### src/rtl/flex_down_counter.sv
// Reloading down-counter with a registered terminal-count flag (high while count == 1).
// Optional one-shot mode (no reload at terminal) is enabled by defining FLEX_DCNT_ONESHOT_EN.
module flex_down_counter #(
    parameter int NUM_CNT_BITS = 4
) (
    input  logic                    clk,
    input  logic                    n_rst,
    input  logic                    clear,
    input  logic                    load,
    input  logic                    count_enable,
    input  logic [NUM_CNT_BITS-1:0] reload_val,
`ifdef FLEX_DCNT_ONESHOT_EN
    input  logic                    oneshot,
`endif
    output logic [NUM_CNT_BITS-1:0] count_out,
    output logic                    terminal_flag
);

    localparam logic [NUM_CNT_BITS-1:0] CNT_ONE = NUM_CNT_BITS'(1);
    localparam logic [NUM_CNT_BITS-1:0] CNT_TWO = NUM_CNT_BITS'(2);

    logic [NUM_CNT_BITS-1:0] count_q, count_d;
    logic                    flag_q, flag_d;
    logic                    oneshot_act;

`ifdef FLEX_DCNT_ONESHOT_EN
    assign oneshot_act = oneshot;
`else
    assign oneshot_act = 1'b0;
`endif

    always_comb begin
        count_d = count_q;
        flag_d  = flag_q;
        if (clear) begin
            count_d = '0;
            flag_d  = 1'b0;
        end else if (load) begin
            count_d = reload_val;
            flag_d  = (reload_val == CNT_ONE);
        end else if (count_enable) begin
            if (count_q > CNT_ONE) begin
                count_d = count_q - CNT_ONE;
                flag_d  = (count_q == CNT_TWO);
            end else if (oneshot_act) begin
                // Terminal or idle in one-shot mode: park at idle, no restart.
                count_d = '0;
                flag_d  = 1'b0;
            end else begin
                // Start from idle or reload at terminal; reload_val of 0 keeps it idle.
                count_d = reload_val;
                flag_d  = (reload_val == CNT_ONE);
            end
        end
    end

    always_ff @(posedge clk or negedge n_rst) begin
        if (!n_rst) begin
            count_q <= '0;
            flag_q  <= 1'b0;
        end else begin
            count_q <= count_d;
            flag_q  <= flag_d;
        end
    end

    assign count_out     = count_q;
    assign terminal_flag = flag_q;

endmodule

### config.mk
export PLATFORM = asap7
export DESIGN_NAME = flex_down_counter
export DESIGN_NICKNAME = d
export VERILOG_FILES = /design/src/rtl/flex_down_counter.sv
export SDC_FILE = /design/constraint.sdc
export NUM_CORES = 1
export LEC_CHECK = 0
export ABC_AREA = 1
export BUFFER_PORTS_ARGS = -buffer_cell BUFx4_ASAP7_75t_R
export CORE_MARGIN = 1
export CORE_UTILIZATION = 41
export CORNER = TC
export CTS_BUF_LIST = BUFx4_ASAP7_75t_R BUFx8_ASAP7_75t_R
export DETAILED_ROUTE_END_ITERATION = 7
export HOLD_SLACK_MARGIN = 2.0
export MAX_ROUTING_LAYER = M5
export PLACE_DENSITY = 0.66
export SYNTH_ARGS = -nofsm -noshare
export SYNTH_HDL_FRONTEND = slang
export SYNTH_SLANG_ARGS = --single-unit
export TNS_END_PERCENT = 20
### constraint.sdc
# times in ps, capacitances in fF
create_clock -name clk -period 190 [get_ports clk]
set_input_delay 19 -clock clk [delete_from_list [all_inputs] [get_ports clk]]
set_output_delay 19 -clock clk [all_outputs]
set_load 1 [all_outputs]
==> implementation parameters, run 1 <==
Parameter                              Value

Timing
  Final critical delay including setup and external delays ... about 180 ps
  Number of hold-slack violations in the final timing report ... 0
  Fmax ... about 5500 MHz
  Unrepaired setup endpoints after global routing ... false
  Share of the clock period used by the worst path after layout ... 0.957
  Number of endpoints failing setup at the final stage ... 0
  Worst clock skew ... between 1 and 1.5 ps
  Worst slew pin tran ... just over 60 ps
  Aggregate negative setup slack ... 0 ps
  Rel. slew slack ... 0.806
  Hold slack final ... roughly 3.7 ps
  Final slew viol count ... 0

Synth
  Synthesized-area fraction occupied by xor and xnor cells ... 0.0479
  Dominant combinational cell family by area after synthesis ... simple AND/OR/NAND/NOR gates
  Sequential element share of the synthesized area ... 0.283
  Compound-gate portion of the synthesized area ... 0.224
  Number of instances in the synthesized netlist ... 54
  Mapped Area ... 6.69 sq um
  Share of synthesized cell area in full adder, half adder and majority cells ... 0
  Yosys cell types ... 19
  Synthesis Warnings ... 1
  Average size of a mapped cell ... approximately 0.12 sq um
  Fraction of the mapped netlist area in simple logic gates ... 0.298
  Number of storage elements in the synthesis netlist ... 5

CTS
  Clock edge transition at the registers on the reported setup and hold paths ... about 11 ps
  Total clock buffers created by CTS ... 3
  CTS sink cnt ... 5
  H-tree level count ... 1
  Maximum clock path buffer count ... 2
  Worst skew pair latency ... ~45 ps
  TritonCTS clock tree ... done
  Master cell of the clock root buffer ... BUFx4_ASAP7_75t_R

Route
  M4 WL ... approximately 8 um
  Total Wirelength ... between 100 and 150 um
  Average routed wire per standard cell ... approximately 1.1 um
  DRC violation count after routing ... 0
  M3 WL post-DR ... around 60 um
  Violation count after the first detailed-route iteration ... 0
  Number of vias per cell after detailed routing ... 4.79
  Total number of vias ... about 510
  Remaining number of nets flagged by the antenna check after routing ... 0
  M2 wire length ... roughly 40 um
  First-pass iteration count of the detailed router ... 1

Placement
  Routability congestion estimate from global placement ... 0.524
  Number of input and output port buffers inserted ... 13
  Placement Cell Area ... just under 9 sq um
  Detailed placement HPWL ... between 90 and 100 um

Pwr
  Cell leakage power ... 0.00724 uW
  VDD IR max ... 2560 uV
  Pwr Density ... 13400 mW/mm^2

Run status
  Outcome ... completed

Setup path
  Crit path capture type ... flip-flop
  CP Launch Type ... flip-flop
  Endpoint arrival time on the critical path ... roughly 210 ps
  Worst Path Max Fanout ... 3
  Required time at the worst-slack endpoint ... around 220 ps
  Crit Path Class ... reg -> reg

Global route
  Maximum number of pins on one net before global-route repair ... 8
  Wire length of the first global-routing pass ... approximately 210 um
  Total Routing Usage GR ... 0.0646
  Total grt overflow ... 0
  Number of global-route vias before repair ... about 530

Layout
  Fraction of layout instances using a drive strength above 1 ... 0.418
  Final design area excluding fillers ... roughly 9.6 sq um
  N_diodes ... 0
  Relative area change from synthesis to final layout ... 44.0%
  Final nets ... slightly below 90

Worst hold path
  Class of the most critical hold timing path ... in -> async

Run
  Max Cap Violations ... 0

Floorplanning
  Overall die area ... around 36 sq um
  Number of placement rows ... 14
  Effective utilization at floorplan ... 0.443
  Die outline width ... 6.04 um
  Number of top-level design ports ... 14
  Die H ... slightly above 6 um
  Area inside the core boundary ... 15.1 sq um
==> cell type report <==
class                   count  area [sq um]
clock buffers               4         0.408
fillers                    81          5.47
inverters                  11         0.525
multi-input cells          34          3.82
flip-flops and latches      5          1.90
well taps                  28         0.816
tie cells                   5         0.219
repair buffers             20          1.95
==> worst max-delay path: stages, from the launching register on <==
cell and delay (ps):
DFFASRHQNx1_ASAP7_75t_R 65, BUFx3_ASAP7_75t_R 29, NAND2x2_ASAP7_75t_R 11, XOR2x2_ASAP7_75t_R 34, NOR2x1_ASAP7_75t_R 11, OAI21x1_ASAP7_75t_R 14
==> layer usage <==
metal	up-vias	GRT usage	part of all wire
M1	210	-	-
M2	261	0.0896	0.33
M3	25	0.0951	0.49
M4	16	0.0191	0.066
M5	0	0.0417	0.098
M6	0	-	0
M7	-	-	0
==> power breakdown <==
group          switching, uW  total, uW  internal (uW)
Clock                   12.9       50.1           37.2
Combinational           25.3       50.1           24.8
Sequential              3.16       28.4           25.3
==> state kept, by name, indices dropped and copies added (netlist names) <==
register,cells
count_out,4
terminal_flag,1
==> through the flow <==
step           power [uW]  worst slack [ps]  utilization  instances
2_1_floorplan        63.2              15.5            -         58
3_3_place_gp         75.2              9.37        0.585         99
3_5_place_dp         75.5              4.19        0.585         99
4_1_cts               129             0.646        0.635        107
5_1_grt               134              1.23        0.638        107
6_report              129              8.14        0.638        107
==> cell usage after synthesis <==
library cell             instances  area (sq um)
AND2x2_ASAP7_75t_R               1        0.0875
AND3x1_ASAP7_75t_R               1        0.0875
AOI21x1_ASAP7_75t_R              3         0.350
BUFx6f_ASAP7_75t_R               3         0.437
DFFASRHQNx1_ASAP7_75t_R          5          1.90
INVx1_ASAP7_75t_R               10         0.437
INVx2_ASAP7_75t_R                1        0.0583
NAND2x1_ASAP7_75t_R              6         0.525
NAND2x2_ASAP7_75t_R              1         0.146
NAND3x1_ASAP7_75t_R              1         0.160
NOR2x1_ASAP7_75t_R               5         0.437
NOR2x2_ASAP7_75t_R               1         0.146
NOR3x1_ASAP7_75t_R               2         0.321
OA21x2_ASAP7_75t_R               1         0.102
OAI21x1_ASAP7_75t_R              9          1.05
OR3x1_ASAP7_75t_R                1        0.0875
TIEHIx1_ASAP7_75t_R              1        0.0437
XNOR2x2_ASAP7_75t_R              1         0.160
XOR2x2_ASAP7_75t_R               1         0.160
==> kinds of logic after synthesis <==
family | after synthesis
other | 1
XOR/XNOR | 2
buffers and inverters | 14
flip-flops | 5
AND/OR/NAND/NOR | 19
AO/OA/AOI/OAI | 13
==> placed cells by master (no fill, tap or decap), types with 5 or more instances in the layout <==
cell and instances:
OAI21x1_ASAP7_75t_R 9, NAND2x1_ASAP7_75t_R 6, BUFx3_ASAP7_75t_R 5, BUFx4_ASAP7_75t_R 14, TIEHIx1_ASAP7_75t_R 5, INVx1_ASAP7_75t_R 8
DFFASRHQNx1_ASAP7_75t_R 5, NOR2x1_ASAP7_75t_R 5
==> worst paths after layout <==
kind / cells past startpoint / start / to / slack (ps)
worst max register to register: 5 / count_out[0] / count_out[2] / 8
worst min-delay path: 3 / n_rst / count_out[3] / 4
worst min register to register: 3 / terminal_flag / terminal_flag / 72
min in group clk: 3 / reload_val[2] / count_out[2] / 7
max in group asynchronous: 3 / n_rst / count_out[0] / 172
worst max-delay path: 5 / count_out[0] / count_out[2] / 8
==> what timing repair did <==
item,4_1_cts,5_1_grt
hold endpoints to repair,5,0
resized for setup,2,3
setup endpoints to repair,3,4
setup buffers,2,1
hold buffers,2,0
Power figures use the tool's default switching activity.
==> run 2: changes to the inputs <==
--- a/config.mk
+++ b/config.mk
@@ -7,7 +7,6 @@
 export LEC_CHECK = 0
 export ABC_AREA = 1
 export BUFFER_PORTS_ARGS = -buffer_cell BUFx4_ASAP7_75t_R
-export CORE_MARGIN = 1
 export CORE_UTILIZATION = 41
 export CORNER = TC
 export CTS_BUF_LIST = BUFx4_ASAP7_75t_R BUFx8_ASAP7_75t_R
@@ -15,6 +14,7 @@
 export HOLD_SLACK_MARGIN = 2.0
 export MAX_ROUTING_LAYER = M5
 export PLACE_DENSITY = 0.66
+export SETUP_SLACK_MARGIN = 15.0
 export SYNTH_ARGS = -nofsm -noshare
 export SYNTH_HDL_FRONTEND = slang
 export SYNTH_SLANG_ARGS = --single-unit
==> run 2 against run 1 <==
Against the previous run:
- total power rose by 7.0%
- utilization rose by 4.8 points
- count of clock-buffer cells in the layout unchanged
- first-iteration DRC count increased by 2
- largest power group unchanged
- highest routed layer unchanged
==> implementation parameters, run 2 (synthesis results as in run 1) <==
Parameter                              Value

Route
  Total number of vias ... roughly 540
  DRC violation count after routing ... 0
  Total Wirelength ... roughly 130 um
  Average routed wire per standard cell ... ~1.2 um
  Number of vias per cell after detailed routing ... ~4.8
  Remaining number of nets flagged by the antenna check after routing ... 0
  First-pass iteration count of the detailed router ... 2
  Violation count after the first detailed-route iteration ... 2

Floorplanning
  Die outline width ... between 6 and 7 um
  Area inside the core boundary ... 15.1 sq um
  Number of top-level design ports ... 14
  Overall die area ... 36.5 sq um
  Die H ... ~6.0 um
  Effective utilization at floorplan ... 0.443
  Number of placement rows ... 14

Global route
  Global Route M4 Usage ... 0.0191
  Number of global-route vias before repair ... between 500 and 600
  Global Route M2 Usage ... 0.0982
  Wire length of the first global-routing pass ... approximately 230 um
  M3 Use GR ... 0.103
  Maximum number of pins on one net before global-route repair ... 8
  Total grt overflow ... 0
  Layer with the highest usage ... M3
  Total Routing Usage GR ... 0.0692

Pwr
  Pwr Density ... 13300 mW/mm^2
  Cell leakage power ... about 0.0084 uW
  VDD IR max ... 2790 uV

Run status
  Outcome ... completed

CTS
  Total clock buffers created by CTS ... 3
  H-tree level count ... 1
  TritonCTS clock tree ... done
  Worst skew pair latency ... ~46 ps
  Clock edge transition at the registers on the reported setup and hold paths ... approximately 12 ps
  CTS sink cnt ... 5
  Master cell of the clock root buffer ... BUFx4_ASAP7_75t_R
  Maximum clock path buffer count ... 2

Placement
  Detailed placement HPWL ... around 100 um
  Routability congestion estimate from global placement ... between 0.5 and 0.6
  Number of input and output port buffers inserted ... 13
  Total placed cells including tap cells ... 99

Timing
  Final slew viol count ... 0
  Aggregate negative setup slack ... 0 ps
  Number of hold-slack violations in the final timing report ... 0
  Unrepaired setup endpoints after global routing ... true
  Final critical delay including setup and external delays ... approximately 180 ps
  Worst slew pin tran ... 63.6 ps
  Worst clock skew ... roughly 1.6 ps
  Number of endpoints failing setup at the final stage ... 0
  Share of the clock period used by the worst path after layout ... 0.955
  Rel. slew slack ... 0.801
  Fmax ... 5510 MHz

Layout
  Fraction of layout instances using a drive strength above 1 ... 0.477
  Relative area change from synthesis to final layout ... 54.9%
  Leading cell types in the layout, fill and taps excluded ... BUFx4_ASAP7_75t_R, BUFx3_ASAP7_75t_R, OAI21x1_ASAP7_75t_R, INVx1_ASAP7_75t_R, NAND2x1_ASAP7_75t_R
  N_diodes ... 0
  Final nets ... 96
  Max FFs per register ... 4
  Final cell count without fillers ... roughly 110
  FF/Latch Area ... around 1.9 sq um
  Number of inserted filler cells in the final layout ... 83
  Most common library cell in the layout ignoring fill and taps ... BUFx4_ASAP7_75t_R
  Total area of multi-input combinational cells ... around 3.9 sq um

Run
  Max Cap Violations ... 0

Setup path
  Crit Path Class ... reg -> out
  CP Launch Type ... flip-flop
  Worst Path Max Fanout ... 4
  Endpoint arrival time on the critical path ... about 160 ps
  Required time at the worst-slack endpoint ... between 150 and 200 ps
  Crit path capture type ... primary output

Worst hold path
  Class of the most critical hold timing path ... in -> async
run 2: metrics by stage:
| stage | total power [uW] | utilization | hold slack, ps | setup WS (ps) | cell area [sq um] |
|---|---|---|---|---|---|
| 3_5_place_dp | 75.5 | 0.585 | 18.5 | 4.19 | 8.84 |
| 5_1_grt | 142 | 0.686 | 4.50 | 3.41 | 10.4 |
| 2_1_floorplan | 63.2 | - | -2.16 | 15.5 | 6.87 |
| 4_1_cts | 135 | 0.673 | 3.20 | 9.06 | 10.2 |
| 3_3_place_gp | 75.2 | 0.585 | 18.6 | 9.37 | 8.84 |
| 6_report | 138 | 0.686 | 3.45 | 8.50 | 10.4 |
run 2: worst paths after layout:
path / startpoint / endpoint / slack [ps] / cells past startpoint
max: count_out[3] / count_out[3] / 9 / 2
min: n_rst / count_out[3] / 3 / 3
max reg2reg: count_out[3] / count_out[1] / 11 / 4
min reg2reg: terminal_flag / terminal_flag / 73 / 3
max in group asynchronous: n_rst / count_out[1] / 171 / 3
min in group clk: reload_val[2] / count_out[2] / 6 / 3
run 2: timing repair:
action | 4_1_cts | 5_1_grt
hold buffers | 2 | 0
endpoints found under the hold margin | 5 | 0
setup buffers | 8 | 1
endpoints found under the setup margin | 8 | 9
resized for setup | 5 | 3
pin swaps | 0 | 3
run 2: worst max-delay path, stage by stage (launching register included):
cell and delay [ps]:
DFFASRHQNx1_ASAP7_75t_R 72, INVx1_ASAP7_75t_R 23, BUFx4f_ASAP7_75t_R 21
run 2: report_power, final:
group	switching [uW]	internal [uW]	total (uW)
logic	28.0	31.0	59.0
clock network	13.4	37.2	50.6
registers	2.71	25.3	28.0
run 2: cell type report:
cell class,instances,area share
tie,5,0.0211
inverter,11,0.0506
timing repair buffer,27,0.253
tap,28,0.0788
multi-input combinational,34,0.374
sequential,5,0.183
clock buffer,4,0.0394
run 2: layer usage:
metal	wire length [um]	up-vias
M7	0	-
M6	0	0
M1	-	223
M5	12	0
M4	7	17
M3	65	26
M2	47	277
==> run 3: changes to the inputs <==
--- a/config.mk
+++ b/config.mk
@@ -9,7 +9,7 @@
 export BUFFER_PORTS_ARGS = -buffer_cell BUFx4_ASAP7_75t_R
 export CORE_UTILIZATION = 41
 export CORNER = TC
-export CTS_BUF_LIST = BUFx4_ASAP7_75t_R BUFx8_ASAP7_75t_R
+export CTS_BUF_LIST = BUFx2_ASAP7_75t_R
 export DETAILED_ROUTE_END_ITERATION = 7
 export HOLD_SLACK_MARGIN = 2.0
 export MAX_ROUTING_LAYER = M5
==> run 3 against run 2 <==
Against the previous run:
- total power fell by 16%
- design area down 4.8%
- critical path depth grew 3
- global-route usage decreased by 0.57 points
- critical endpoint is now count_out[1]
- critical path type is now reg -> reg
- utilization is 3.3 points lower
- sequential cell count unchanged
- sequential power hardly changed
- largest cell class unchanged
- cell count down 2.6%
==> implementation parameters, run 3 (synthesis results as in run 1) <==
Parameter                              Value

Run status
  Outcome ... completed

Route
  Average routed wire per standard cell ... between 1 and 1.5 um
  Number of vias per cell after detailed routing ... between 4 and 5
  Remaining number of nets flagged by the antenna check after routing ... 0
  M2 wire length ... between 40 and 50 um
  Total number of vias ... about 520
  First-pass iteration count of the detailed router ... 2
  Violation count after the first detailed-route iteration ... 5
  M3 WL post-DR ... 62 um
  DRC violation count after routing ... 0
  M4 WL ... 6 um
  Total Wirelength ... approximately 120 um

Global route
  Maximum number of pins on one net before global-route repair ... 8
  Total Routing Usage GR ... 0.0635
  Wire length of the first global-routing pass ... about 220 um
  Number of global-route vias before repair ... between 500 and 600
  Total grt overflow ... 0

Timing
  Aggregate negative setup slack ... 0 ps
  Fmax ... around 5600 MHz
  Final critical delay including setup and external delays ... ~180 ps
  Rel. slew slack ... 0.805
  Unrepaired setup endpoints after global routing ... true
  Worst slew pin tran ... approximately 63 ps
  Share of the clock period used by the worst path after layout ... 0.939
  Worst clock skew ... approximately 1.7 ps
  Final slew viol count ... 0
  Number of endpoints failing setup at the final stage ... 0
  Number of hold-slack violations in the final timing report ... 0

Setup path
  Worst Path Buf+Inv ... 2
  Cell-by-cell listing of the critical path ... BUFx3 -> BUFx3 -> XNOR2x2 -> NOR2x1 -> OAI21x1
  Worst-path cell with the longest stage delay ... DFFASRHQNx1_ASAP7_75t_R
  CP Launch Type ... flip-flop
  Cell family contributing the most delay on the critical path ... flip-flops
  Reg2Reg Setup Slack ... between 10 and 15 ps
  Worst Reg2Reg Path Length in Cells ... 5
  Startpoint of the most critical register-to-register path ... count_out[1]
  First element of the critical path ... count_out[1]
  Most prevalent standard cell on the critical path ... BUFx3_ASAP7_75t_R
  Worst Path Max Fanout ... 3
  Critical register-to-register path endpoint ... count_out[1]
  Stage delay of the slowest cell on the critical path ... 61 ps
  Crit path capture type ... flip-flop
  Endpoint arrival time on the critical path ... 196 ps
  Crit Path Class ... reg -> reg
  Required time at the worst-slack endpoint ... about 210 ps

Worst hold path
  Class of the most critical hold timing path ... in -> async

Layout
  Max FFs per register ... 4
  Number of inserted filler cells in the final layout ... between 70 and 80
  Final cell count without fillers ... roughly 110
  Final nets ... 93
  N_diodes ... 0
  Leading cell types in the layout, fill and taps excluded ... BUFx4_ASAP7_75t_R, INVx1_ASAP7_75t_R, OAI21x1_ASAP7_75t_R, BUFx3_ASAP7_75t_R
  Fraction of layout instances using a drive strength above 1 ... 0.446
  Most common library cell in the layout ignoring fill and taps ... BUFx4_ASAP7_75t_R
  Relative area change from synthesis to final layout ... 47.5%

CTS
  H-tree level count ... 1
  Master cell of the clock root buffer ... BUFx2_ASAP7_75t_R
  TritonCTS clock tree ... done
  CTS sink cnt ... 5
  Worst skew pair latency ... about 35 ps
  Total clock buffers created by CTS ... 3
  Clock edge transition at the registers on the reported setup and hold paths ... 12 ps
  Maximum clock path buffer count ... 2

Floorplanning
  Number of top-level design ports ... 14
  Number of placement rows ... 14
  Die outline width ... 6.04 um
  Die H ... 6.04 um
  Effective utilization at floorplan ... 0.443
  Overall die area ... ~36 sq um
  Area inside the core boundary ... about 15 sq um

Placement
  Routability congestion estimate from global placement ... 0.524
  Number of input and output port buffers inserted ... 13
  Total placed cells including tap cells ... between 90 and 100
  Detailed placement HPWL ... around 100 um

Run
  Max Cap Violations ... 0

Pwr
  VDD IR max ... approximately 2400 uV
  Pwr Density ... about 12000 mW/mm^2
  Cell leakage power ... 0.00753 uW
==> run 3: how the worst max path moves through the flow <==
stage | slack (ps) | cells after the start | endpoint
6_report | 12 | 5 | count_out[1]
5_1_grt | 4 | 5 | count_out[1]
4_1_cts | 10 | 3 | count_out[1]
3_5_place_dp | 4 | 4 | count_out[1]
3_3_place_gp | 9 | 4 | count_out[1]
2_1_floorplan | 16 | 5 | count_out[0]
==> run 3: what timing repair did <==
| item | 4_1_cts | 5_1_grt |
|---|---|---|
| gates resized for setup | 1 | 1 |
| endpoints found under the setup margin | 8 | 9 |
| pin swaps | 0 | 1 |
| gates cloned | 0 | 0 |
| hold buffers | 2 | 0 |
| setup buffers | 5 | 1 |
| hold endpoints to repair | 5 | 0 |
==> run 3: per-layer routing <==
layer  vias up  global-route usage  part of all wire
M7           -                   -                 0
M6           0                   -                 0
M5           0              0.0282             0.082
M4          13              0.0191             0.049
M3          24              0.0987              0.51
M2         268              0.0928              0.34
M1         217                   -                 -
==> run 3: tightest hold or removal path, stage by stage <==
cell and delay, ps:
BUFx2_ASAP7_75t_R 14, BUFx4_ASAP7_75t_R 21, BUFx2_ASAP7_75t_R 24
==> run 3: where the power goes <==
group / switching [uW] / internal (uW)
Clock: 12.2 / 21.0
Combinational: 26.5 / 27.9
Sequential: 2.69 / 25.3
==> run 3: cell type report <==
| cell class | count | area, sq um | area share |
|---|---|---|---|
| multi-input combinational | 34 | 3.88 | 0.393 |
| sequential | 5 | 1.90 | 0.192 |
| tie | 5 | 0.219 | 0.0222 |
| clock buffer | 4 | 0.292 | 0.0295 |
| timing repair buffer | 24 | 2.26 | 0.229 |
| inverter | 11 | 0.510 | 0.0517 |
| tap | 28 | 0.816 | 0.0827 |
==> run 3: per-stage QoR <==
step | power (uW) | hold slack, ps | worst slack (ps) | cell area, sq um | util
3_5_place_dp | 75.5 | 18.5 | 4.19 | 8.84 | 0.585
4_1_cts | 115 | 12.7 | 10.1 | 9.77 | 0.647
6_report | 116 | 14.3 | 11.7 | 9.87 | 0.653
2_1_floorplan | 63.2 | -2.16 | 15.5 | 6.87 | -
5_1_grt | 120 | 13.8 | 4.40 | 9.87 | 0.653
3_3_place_gp | 75.2 | 18.6 | 9.37 | 8.84 | 0.585
